===== src/rtl/hex_page_driver.sv =====
`default_nettype none
// ============================================================================
//  Module      : hex_page_driver
//  Description : Upstream feeder for the four per-digit hex-to-7-segment
//                decoders on the board debug display. A 32-bit debug word is
//                captured on a strobe. One 16-bit halfword ("page") of that
//                word is presented as four registered nibbles. A debounced
//                push-button flips between the low and high pages.
//
//  Optional    : `define HEX_AUTO_SCROLL_EN adds a free-running scroll timer.
//                The timer flips the page every SCROLL_CYCLES clocks. A button
//                toggle restarts the timer.
//
//  Parameters  : DEBOUNCE_CYCLES - number of consecutive stable synchronised
//                                  samples needed to accept a press or a
//                                  release (>= 1)
//                SCROLL_CYCLES   - auto-scroll period in clocks (>= 2); used
//                                  only with HEX_AUTO_SCROLL_EN
//
//  Ports       : clk        in   1  system clock, rising edge
//                rst        in   1  asynchronous active-high reset
//                inWord     in  32  debug word to display
//                inCapture  in   1  capture strobe for inWord
//                inPageBtn  in   1  raw push-button, active-high, async
//                outNibbles out 16  registered halfword, [15:12] = leftmost
//                outPage    out  1  current page (0 = [15:0], 1 = [31:16])
//
//  Revision    : 1.0  initial release
// ============================================================================
module hex_page_driver #(
    parameter int DEBOUNCE_CYCLES = 50000,
    parameter int SCROLL_CYCLES   = 100000000
) (
    input  logic        clk,
    input  logic        rst,
    input  logic [31:0] inWord,
    input  logic        inCapture,
    input  logic        inPageBtn,
    output logic [15:0] outNibbles,
    output logic        outPage
);

    // ------------------------------------------------------------------------
    // Elaboration-time parameter sanity check
    // ------------------------------------------------------------------------
    generate
        if (DEBOUNCE_CYCLES < 1 || SCROLL_CYCLES < 2) begin : g_param_check
            $error("hex_page_driver: DEBOUNCE_CYCLES must be >= 1 and SCROLL_CYCLES >= 2");
        end
    endgenerate

    localparam int               CNT_W      = $clog2(DEBOUNCE_CYCLES + 1);
    localparam logic [CNT_W-1:0] C_CNT_LAST = CNT_W'(DEBOUNCE_CYCLES - 1);

    typedef enum logic [1:0] {
        ST_IDLE         = 2'd0,
        ST_PRESS_WAIT   = 2'd1,
        ST_PRESSED      = 2'd2,
        ST_RELEASE_WAIT = 2'd3
    } deb_state_t;

    // ------------------------------------------------------------------------
    // Captured debug word
    // ------------------------------------------------------------------------
    logic [31:0] cap_word_q;
    logic [31:0] cap_word_d;

    always_comb begin
        cap_word_d = cap_word_q;
        if (inCapture) begin
            cap_word_d = inWord;
        end
    end

    always_ff @(posedge clk or posedge rst) begin
        if (rst) begin
            cap_word_q <= 32'h0000_0000;
        end else begin
            cap_word_q <= cap_word_d;
        end
    end

    // ------------------------------------------------------------------------
    // Two-flop synchroniser for the asynchronous push-button
    // ------------------------------------------------------------------------
    logic sync1_q;
    logic sync2_q;

    always_ff @(posedge clk or posedge rst) begin
        if (rst) begin
            sync1_q <= 1'b0;
            sync2_q <= 1'b0;
        end else begin
            sync1_q <= inPageBtn;
            sync2_q <= sync1_q;
        end
    end

    // ------------------------------------------------------------------------
    // Debounce FSM
    // A press must stay high for DEBOUNCE_CYCLES samples after the first
    // high sample before it is accepted. Only acceptance of a press produces
    // a toggle. Release is debounced the same way so that release bounce
    // cannot re-arm the press path.
    // ------------------------------------------------------------------------
    deb_state_t       state_q;
    deb_state_t       state_d;
    logic [CNT_W-1:0] cnt_q;
    logic [CNT_W-1:0] cnt_d;
    logic             btn_toggle;

    always_ff @(posedge clk or posedge rst) begin
        if (rst) begin
            state_q <= ST_IDLE;
            cnt_q   <= '0;
        end else begin
            state_q <= state_d;
            cnt_q   <= cnt_d;
        end
    end

    always_comb begin
        state_d    = state_q;
        cnt_d      = cnt_q;
        btn_toggle = 1'b0;
        case (state_q)
            ST_IDLE: begin
                if (sync2_q) begin
                    state_d = ST_PRESS_WAIT;
                    cnt_d   = '0;
                end
            end
            ST_PRESS_WAIT: begin
                if (!sync2_q) begin
                    state_d = ST_IDLE;
                    cnt_d   = '0;
                end else if (cnt_q == C_CNT_LAST) begin
                    state_d    = ST_PRESSED;
                    cnt_d      = '0;
                    btn_toggle = 1'b1;
                end else begin
                    cnt_d = cnt_q + 1'b1;
                end
            end
            ST_PRESSED: begin
                if (!sync2_q) begin
                    state_d = ST_RELEASE_WAIT;
                    cnt_d   = '0;
                end
            end
            ST_RELEASE_WAIT: begin
                if (sync2_q) begin
                    state_d = ST_PRESSED;
                    cnt_d   = '0;
                end else if (cnt_q == C_CNT_LAST) begin
                    state_d = ST_IDLE;
                    cnt_d   = '0;
                end else begin
                    cnt_d = cnt_q + 1'b1;
                end
            end
            default: begin
                state_d = ST_IDLE;
                cnt_d   = '0;
            end
        endcase
    end

    // ------------------------------------------------------------------------
    // Page toggle sources
    // ------------------------------------------------------------------------
    logic page_toggle;

`ifdef HEX_AUTO_SCROLL_EN
    localparam int               TMR_W      = $clog2(SCROLL_CYCLES);
    localparam logic [TMR_W-1:0] C_TMR_LAST = TMR_W'(SCROLL_CYCLES - 1);

    logic [TMR_W-1:0] scroll_tmr_q;
    logic [TMR_W-1:0] scroll_tmr_d;
    logic             scroll_hit;

    // The timer restarts on either toggle source. When both coincide, the
    // OR below still gives a single page flip.
    always_comb begin
        scroll_hit   = (scroll_tmr_q == C_TMR_LAST);
        scroll_tmr_d = scroll_tmr_q + 1'b1;
        if (btn_toggle || scroll_hit) begin
            scroll_tmr_d = '0;
        end
    end

    always_ff @(posedge clk or posedge rst) begin
        if (rst) begin
            scroll_tmr_q <= '0;
        end else begin
            scroll_tmr_q <= scroll_tmr_d;
        end
    end

    assign page_toggle = btn_toggle | scroll_hit;
`else
    assign page_toggle = btn_toggle;
`endif

    // ------------------------------------------------------------------------
    // Page register and output register
    // Outputs are formed from the next-state values. A capture or toggle
    // sampled at an edge is therefore visible straight after that same edge.
    // ------------------------------------------------------------------------
    logic        page_q;
    logic        page_d;
    logic [15:0] nibbles_d;

    always_comb begin
        page_d    = page_q ^ page_toggle;
        nibbles_d = page_d ? cap_word_d[31:16] : cap_word_d[15:0];
    end

    always_ff @(posedge clk or posedge rst) begin
        if (rst) begin
            page_q     <= 1'b0;
            outNibbles <= 16'h0000;
            outPage    <= 1'b0;
        end else begin
            page_q     <= page_d;
            outNibbles <= nibbles_d;
            outPage    <= page_d;
        end
    end

endmodule
`default_nettype wire


===== config.mk =====
export PLATFORM = asap7
export DESIGN_NAME = hex_page_driver
export DESIGN_NICKNAME = d
export VERILOG_FILES = /design/src/rtl/hex_page_driver.sv
export SDC_FILE = /design/constraint.sdc
export NUM_CORES = 1
export LEC_CHECK = 0
export ABC_AREA = 1
export BUFFER_PORTS_ARGS = -buffer_cell BUFx4_ASAP7_75t_R
export CORE_ASPECT_RATIO = 2
export CORE_MARGIN = 0.75
export CORE_UTILIZATION = 40
export CORNER = BC
export CTS_CLUSTER_SIZE = 30
export DETAILED_ROUTE_END_ITERATION = 7
export PLACE_DENSITY = 0.66
export SYNTH_ARGS = -nofsm -noshare
export SYNTH_HDL_FRONTEND = slang
export SYNTH_SLANG_ARGS = --single-unit

===== constraint.sdc =====
# times in ps, capacitances in fF
create_clock -name clk -period 305 [get_ports clk]
set_input_delay 15.25 -clock clk [delete_from_list [all_inputs] [get_ports clk]]
set_output_delay 15.25 -clock clk [all_outputs]
set_load 2 [all_outputs]

; Yosys cells after proc, flatten, opt, wreduce, memory -nomap -nowiden
; Index checks and enable logic that the tools add are counted.
[op_classes]
add_sub_neg = 1
n_mul = 0
div = 0
order_cmp = 0
eq_ne = 8
n_shift = 0
muxes = 18
bitwise = 1
n_reduce_logical = 3
[ops]
columns = operator, count
row1 = $mux W16, 6
row2 = $pmux W16 S4, 1
row3 = $mux W32, 1
row4 = $add A16 B1 Y16 const B, 1
row5 = $eq A16 B16 Y1 const B, 1
row6 = $mux W2, 6
row7 = $pmux W2 S4, 1
row8 = $ne A3 B3 Y1 const B, 2
row9 = $eq A2 B2 Y1 const B, 2
row10 = $ne A2 B2 Y1 const B, 2
row11 = $reduce_and A4 Y1, 1
row12 = $mux W1, 3
row13 = $eq A2 B1 Y1 const B, 1
row14 = $logic_not A2 Y1, 1
row15 = $reduce_and A2 Y1, 1
row16 = $xor A1 B1 Y1, 1
[word_totals]
register_bits = 69
latchBits = 0
ram_bits = 0
rom_bits = 0
elab_cells = 38
n_memories = 0

; Logic depth before layout (Yosys ltp)
; Gate-level depths: netlist of run 1.
[logic_depth]
depth_word = 6
mapped_depth = 10
depth_no_buf = 8

; Least setup slack after synthesis of run 1
; Ideal clock, no wire load.
[synth_path]
kind = flip-flop to flip-flop
from = register state_q[0]
to = register outNibbles[15]
setup_time_ps = 15.1
arrival_time_ps = 187.5
t_required_ps = 289.9
setup_slack_ps = 102.4
path_stages_with_launch = 8
n_path_buf = 1
period_less_slack_ps = 202.6
path_cell_list = DFFASRHQNx1 INVx2 AND3x1 INVx1 OAI21x1 BUFx12f NAND3x1 NAND2x1
[synth_via]
elab_chain_len = 4
[synth_lines]
columns = item, line_no
row1 = "start, declared", 106  ; deb_state_t state_q;
row2 = "start signal, assigned", 117  ; state_q <= state_d;
row3 = $eq A2 B1 Y1, 126  ; case (state_q)
row4 = $mux W1, 126
row5 = $xor A1 B1 Y1, 215  ; page_d = page_q ^ page_toggle;
row6 = $mux W16, 216  ; nibbles_d = page_d ? cap_word_d[31:16] : cap_word_d[15:0];
row7 = via nibbles_d[15], 212  ; logic [15:0] nibbles_d;
row8 = "end signal, assigned", 226  ; outNibbles <= nibbles_d;
row9 = "end, declared", 39  ; output logic [15:0] outNibbles,
; The timed path passes the listed nets, and every way through them passes these cells.
; A chain may end at the register's enable or synchronous reset.

; Final worst setup path of run 1
[layout_path]
from = register cnt_q[0]
to = register outNibbles[8]
[layout_via]
elab_chain_len = 6
[layout_lines]
columns = item, line_no
row1 = "start, declared", 108  ; logic [CNT_W-1:0] cnt_q;
row2 = "start signal, assigned", 118  ; cnt_q <= cnt_d;
row3 = $eq A16 B16 Y1, 137  ; end else if (cnt_q == C_CNT_LAST) begin
row4 = $mux W1, 137
row5 = $mux W1, 134  ; if (!sync2_q) begin
row6 = $mux W1, 126
row7 = $xor A1 B1 Y1, 215
row8 = $mux W16, 216
row9 = via nibbles_d[8], 212
; The timed path passes the listed nets, and every way through them passes these cells.

==> results of run 1 <==
what timing repair did:
| action | in CTS | in global routing |
|---|---|---|
| hold buffers | 52 | 7 |
| setup endpoints to repair | 0 | 0 |
| hold endpoints to repair | 46 | 7 |
worst paths after layout:
| kind | slack [ps] | from | to |
|---|---|---|---|
| max | 67 | cnt_q[0] | outNibbles[8] |
| min in group asynchronous | 3 | rst | cap_word_q[27] |
| min | 2 | inWord[31] | cap_word_q[31] |
| min reg2reg | 31 | sync1_q | sync2_q |
| max reg2reg | 67 | cnt_q[0] | outNibbles[8] |
| max in group asynchronous | 230 | rst | outNibbles[14] |
placed cells by master (no fill, tap or decap), types with 4 or more instances in the layout:
cell type | Yosys | routed
NOR2x1 | 53 | 53
BUFx2 | 5 | 59
AOI21x1 | 4 | 4
AO21x1 | 35 | 35
DFFASRHQNx1 | 69 | 69
OAI22x1 | 5 | 5
BUFx4 | 0 | 61
NAND3x1 | 21 | 21
XOR2x2 | 6 | 6
XNOR2x2 | 4 | 4
INVx1 | 35 | 34
AND3x1 | 5 | 5
TIEHIx1 | 1 | 69
NAND2x1 | 34 | 34
OAI21x1 | 18 | 18
report_power, final:
part | internal (mW) | switching (mW)
Sequential | 0.286 | 0.0218
Clock | 0.123 | 0.129
Combinational | 0.0802 | 0.105
layout make-up:
cell class / count / area share, %
multi-input combinational: 207 / 33.2
tie: 69 / 4.39
clock inverter: 4 / 0.531
timing repair buffer: 113 / 14.2
inverter: 38 / 2.53
sequential: 69 / 38.1
clock buffer: 11 / 2.02
tap: 118 / 5.01
flip-flops by register name, indices dropped and copies added, names as in the netlist:
signal,flops
cap_word_q,32
cnt_q,16
outNibbles,16
state_q,2
page_q,1
sync1_q,1
sync2_q,1
Yosys cell counts, drive strengths merged:
cell and number:
DFFASRHQN 69, NOR2 55, INV 38, AO21 35, NAND2 34, NAND3 24
OAI21 18, BUF 16, XOR2 6, AND3 5, OAI22 5, AND4 4
AOI21 4, NOR3 4, XNOR2 4, AND2 3, AO22 2, AO32 2
AOI211 1, OA21 1, TIEHI 1
logic make-up after synthesis:
family          synth area share [%]
compound gates                  13.5
xor+xnor                        3.04
buf+inv                         7.26
flops                           49.5
other cells                   0.0828
simple gates                    26.6
layer usage:
metal	up-vias	global-route usage, %
M1	1340	-
M2	1943	13.2
M3	106	18.3
M4	39	1.88
M5	0	2.71
M6	0	0
M7	-	0
critical path, stage by stage (launching register included):
cell and delay, ps:
DFFASRHQNx1 57, NOR2x2 22, NAND3x2 21, INVx3 11, NAND3x2 16, OAI21x1 53
NAND3x1 38, NAND2x1 9
==> reports/metrics.cfg, run 1 <==
[setup_path]
start_kind = flop
crit_fanout = 16
worst_ep_arrival_time_ps = 281
required_ps = 347
critical_path_class = flop to flop
cp-end-kind = flop
rr_worst_depth = 7

[place]
place_ws_ps = 69.5
hpwl_um = 701
place_congestion = 0.541
place.port_buffers = 52
numPlacedInstances = 555
dpl_cell_area_um2 = 62.6

[timing]
tns_ps = 0
hold_violations = 0
fin_skew_ps = 3.39
maxSlewHeadroom_pct = 18.1
holdWs_ps = 1.79
finalCritPeriodShare_pct = 78.2
fmax_ghz = 4.20
layout_setup_ws_ps = 66.6
slew_violations = 0
finalSetupViolations = 0
rsz0062_at_grt = false
period_needed_ps = 238
worst_pin_slew_ps = 262

[cts]
cts_tree = done
clk_transition_reported_paths_ps = 17
cts_buffers = 9
clock-sinks = 69
post-cts-setup-buffers = 0
clockBufferDepth = 2
htreeDepth = 3
cts_resized = 0
clk_latency_ps = 47
cts-root-buf = BUFx4

[synth]
syn-cell-area_um2 = 52.8
ys_ff_latch = 69
yosysTopAreaCellShare_pct = 49.5
ys_seq_area_share_pct = 49.5
synthDistinctLibCells = 32
yosysWarnings = 1
syn-instance-count = 331
synthTopCellsByArea = DFFASRHQNx1 50%, NOR2x1 8.8%, NAND3x1 6.4%
yosys.area.top_type = DFFASRHQNx1
post_synth.cell_area_avg_um2 = 0.160

[route]
first_pass_iters = 4
dr_wl_m3_um = 587
wl_m2_um = 292
totalWireLength_um = 968
drt_iter0_markers = 62
m4_length_um = 53
ant_nets = 0
post_drt_via_cell_ratio = 5.45
vias = 3428
drcViolationCount = 0
drt-wirelength-per-cell_um = 1.54
routed.top_layer = M5

[finish]
area_growth_pct = 30.0
drive_above_1_share_pct = 30.1
nFillCells = 659
final_area_um2 = 68.7
postLayoutCoreUtil_pct = 53.2
multi_input_area_um2 = 22.8
final_nets = 543
diodes = 0
seqCellArea_um2 = 26.2
fin_cells = 629

[global_routing]
grtUsageTotal_pct = 7.56
overflow = 0
grt_pass1_vias = 3441
grt_max_degree = 70
grt_first_pass_wirelength_um = 1610

[pwr]
ir_drop_mv = 3.46
p_leak_nw = 30.0
total_power_mw = 0.746
power.density_nw_per_um2 = 10900

[status]
status = completed

[run]
maxCapViolations = 0

[floorplanning]
fp.dieW_um = 9.63
io_pins = 53
die_y_um = 17.8
core_area_um2 = 129
dieArea_um2 = 171
rows = 59
initial_utilization_pct = 40.9

[worst_hold_path]
holdPathStages = 3
hp-class = input port to flop

No activity file was read; power rests on OpenSTA's default activity.
==> run 2, diff against run 1 <==
--- a/config.mk
+++ b/config.mk
@@ -13,7 +13,7 @@
 export CORNER = BC
 export CTS_CLUSTER_SIZE = 30
 export DETAILED_ROUTE_END_ITERATION = 7
-export PLACE_DENSITY = 0.66
+export PLACE_DENSITY = 0.69
 export SYNTH_ARGS = -nofsm -noshare
 export SYNTH_HDL_FRONTEND = slang
 export SYNTH_SLANG_ARGS = --single-unit
==> constraint.sdc (replaced) <==
# times in ps, capacitances in fF
create_clock -name clk -period 210 [get_ports clk]
set_input_delay 10.5 -clock clk [delete_from_list [all_inputs] [get_ports clk]]
set_output_delay 10.5 -clock clk [all_outputs]
set_load 2 [all_outputs]
==> reports/metrics.cfg, run 2 (synthesized netlist as in run 1, its figures left out) <==
[place]
place_congestion = 0.555  ; +2.6%
hpwl_um = 746  ; +6.4%
dpl_cell_area_um2 = 65.2  ; +4.1%
place.port_buffers = 52  ; unchanged

[worst_hold_path]
hp-class = input port to flop

[setup_path]
required_ps = 243  ; -105 ps
cp-end-kind = flop
regToRegSetupSlack_ps = 10  ; -57 ps
crit_fanout = 4  ; -12
worst_ep_arrival_time_ps = 233  ; -48 ps
critical_path_class = flop to flop
cpPeakStageDelay_ps = 55  ; -2 ps
crit_path_top_delay_cell = DFFASRHQNx1
path_cells = NOR2x2 > NAND2x1 > NOR2x1 > NAND2x1 > INVx1 > NAND2x1 > XNOR2x2 > OAI22x1
critPathBufInv = 1  ; unchanged
start_kind = flop
cp_top_family = simple AND/OR/NAND/NOR gates
critPathMostFrequentCell = NAND2x1

[timing]
tns_ps = 0  ; unchanged
slew_violations = 0  ; unchanged
fin_skew_ps = 3.12  ; -0.274 ps
period_needed_ps = 200  ; -38.4 ps
worst_pin_slew_ps = 142  ; -120 ps
finalSetupViolations = 0  ; unchanged
hold_violations = 0  ; unchanged
rsz0062_at_grt = false
finalCritPeriodShare_pct = 95.2  ; +17 points
fmax_ghz = 5.00  ; +19%
maxSlewHeadroom_pct = 55.7  ; +38 points

[cts]
htreeDepth = 3  ; unchanged
clockBufferDepth = 2  ; unchanged
cts_tree = done
clock-sinks = 69  ; unchanged
cts-root-buf = BUFx4
post-cts-setup-buffers = 0  ; unchanged
clk_transition_reported_paths_ps = 18  ; about the same
cts_resized = 0  ; unchanged
cts_buffers = 9  ; unchanged
clk_latency_ps = 47  ; about the same

[global_routing]
grt_max_degree = 70  ; unchanged
grt_first_pass_wirelength_um = 1640  ; +2.0%
overflow = 0  ; unchanged
grt_pass1_vias = 3637  ; +5.7%
grtUsageTotal_pct = 7.59  ; +0.029 points

[finish]
drive_above_1_share_pct = 35.1  ; +5.0 points
reg_top3 = cap_word_q: 32 flops, cnt_q: 16 flops, outNibbles: 16 flops
diodes = 0  ; unchanged
final_area_um2 = 72.1  ; +5.1%
largest_reg_flops = 32  ; unchanged
layout_commonest_cell = BUFx2
regMostFlops = cap_word_q
final_cell_mix = 72 x BUFx2, 69 x DFFASRHQNx1, 69 x TIEHIx1, 61 x BUFx4, 53 x NOR2x1
final_nets = 581  ; +7.0%
area_growth_pct = 36.6

[floorplanning]
core_area_um2 = 129  ; unchanged
initial_utilization_pct = 40.9  ; unchanged
die_y_um = 17.8  ; unchanged
dieArea_um2 = 171  ; unchanged
io_pins = 53  ; unchanged
rows = 59  ; unchanged
fp.dieW_um = 9.63  ; unchanged

[status]
status = completed

[route]
totalWireLength_um = 980  ; +1.2%
wl_m2_um = 290  ; -0.68%
dr_wl_m3_um = 596  ; +1.5%
ant_nets = 0  ; unchanged
drcViolationCount = 0  ; unchanged
first_pass_iters = 4  ; unchanged
m4_length_um = 64  ; +21%
routed.top_layer = M5
drt_iter0_markers = 42  ; -32%
vias = 3545  ; +3.4%
post_drt_via_cell_ratio = 5.31  ; -2.6%
drt-wirelength-per-cell_um = 1.47  ; -4.7%

[pwr]
ir_drop_mv = 5.07  ; +47%
p_leak_nw = 34.2  ; +14%
power.density_nw_per_um2 = 15100  ; +39%

[run]
maxCapViolations = 0  ; unchanged

[run 2: stage by stage]
| stage | cells | hold WS [ps] | setup WS [ps] | power [mW] | util, % |
|---|---|---|---|---|---|
| 2_1_floorplan | 399 | 0.528 | 7.41 | 0.639 | - |
| 3_3_place_gp | 580 | 16.7 | 13.9 | 0.718 | 50.5 |
| 3_5_place_dp | 580 | 16.8 | 12.4 | 0.722 | 50.5 |
| 4_1_cts | 667 | 0.0192 | 9.87 | 1.09 | 55.9 |
| 5_1_grt | 668 | 1.33 | 1.87 | 1.13 | 55.9 |
| 6_report | 668 | 2.70 | 10.1 | 1.09 | 55.9 |
[run 2: report_power, final]
part | switching [mW] | leakage (nW) | total, mW | internal [mW]
Clock | 0.195 | 1.30 | 0.347 | 0.153
Combinational | 0.160 | 25.1 | 0.297 | 0.137
Sequential | 0.0283 | 7.73 | 0.443 | 0.415
[run 2: worst reg2reg max path, stage by stage (launching register included)]
cell	delay (ps)
DFFASRHQNx1	55
NOR2x2	20
NAND2x1	13
NOR2x1	20
NAND2x1	19
INVx1	10
NAND2x1	13
XNOR2x2	28
OAI22x1	8
[run 2: final timing paths]
| kind | start | to | cells past startpoint |
|---|---|---|---|
| worst max-delay path | cnt_q[1] | cnt_q[10] | 8 |
| worst min-delay path | inCapture | cap_word_q[2] | 2 |
| worst max register to register | cnt_q[1] | cnt_q[10] | 8 |
| worst min register to register | sync1_q | sync2_q | 1 |
| max in group asynchronous | rst | cnt_q[4] | 5 |
| min in group asynchronous | rst | cap_word_q[20] | 5 |
[run 2: cell type report]
type                            count  area [um2]
Multi-Input combinational cell    207        22.8
Fill cell                         667        56.9
Clock buffer                       10        1.15
Tap cell                          118        3.44
Tie cell                           69        3.02
Inverter                           38        1.74
Clock inverter                      6       0.525
Sequential cell                    69        26.2
Timing Repair Buffer              151        13.3
[run 2: layer usage]
layer,vias to the layer above,GRT usage (%)
M7,-,0
M6,0,0
M5,0,2.40
M4,30,1.95
M3,138,18.4
M2,1960,13.6
M1,1417,-
[run 2: repair_timing]
| action | 4_1_cts | 5_1_grt |
|---|---|---|
| hold buffers | 71 | 1 |
| endpoints found under the setup margin | 0 | 0 |
| hold endpoints to repair | 118 | 1 |
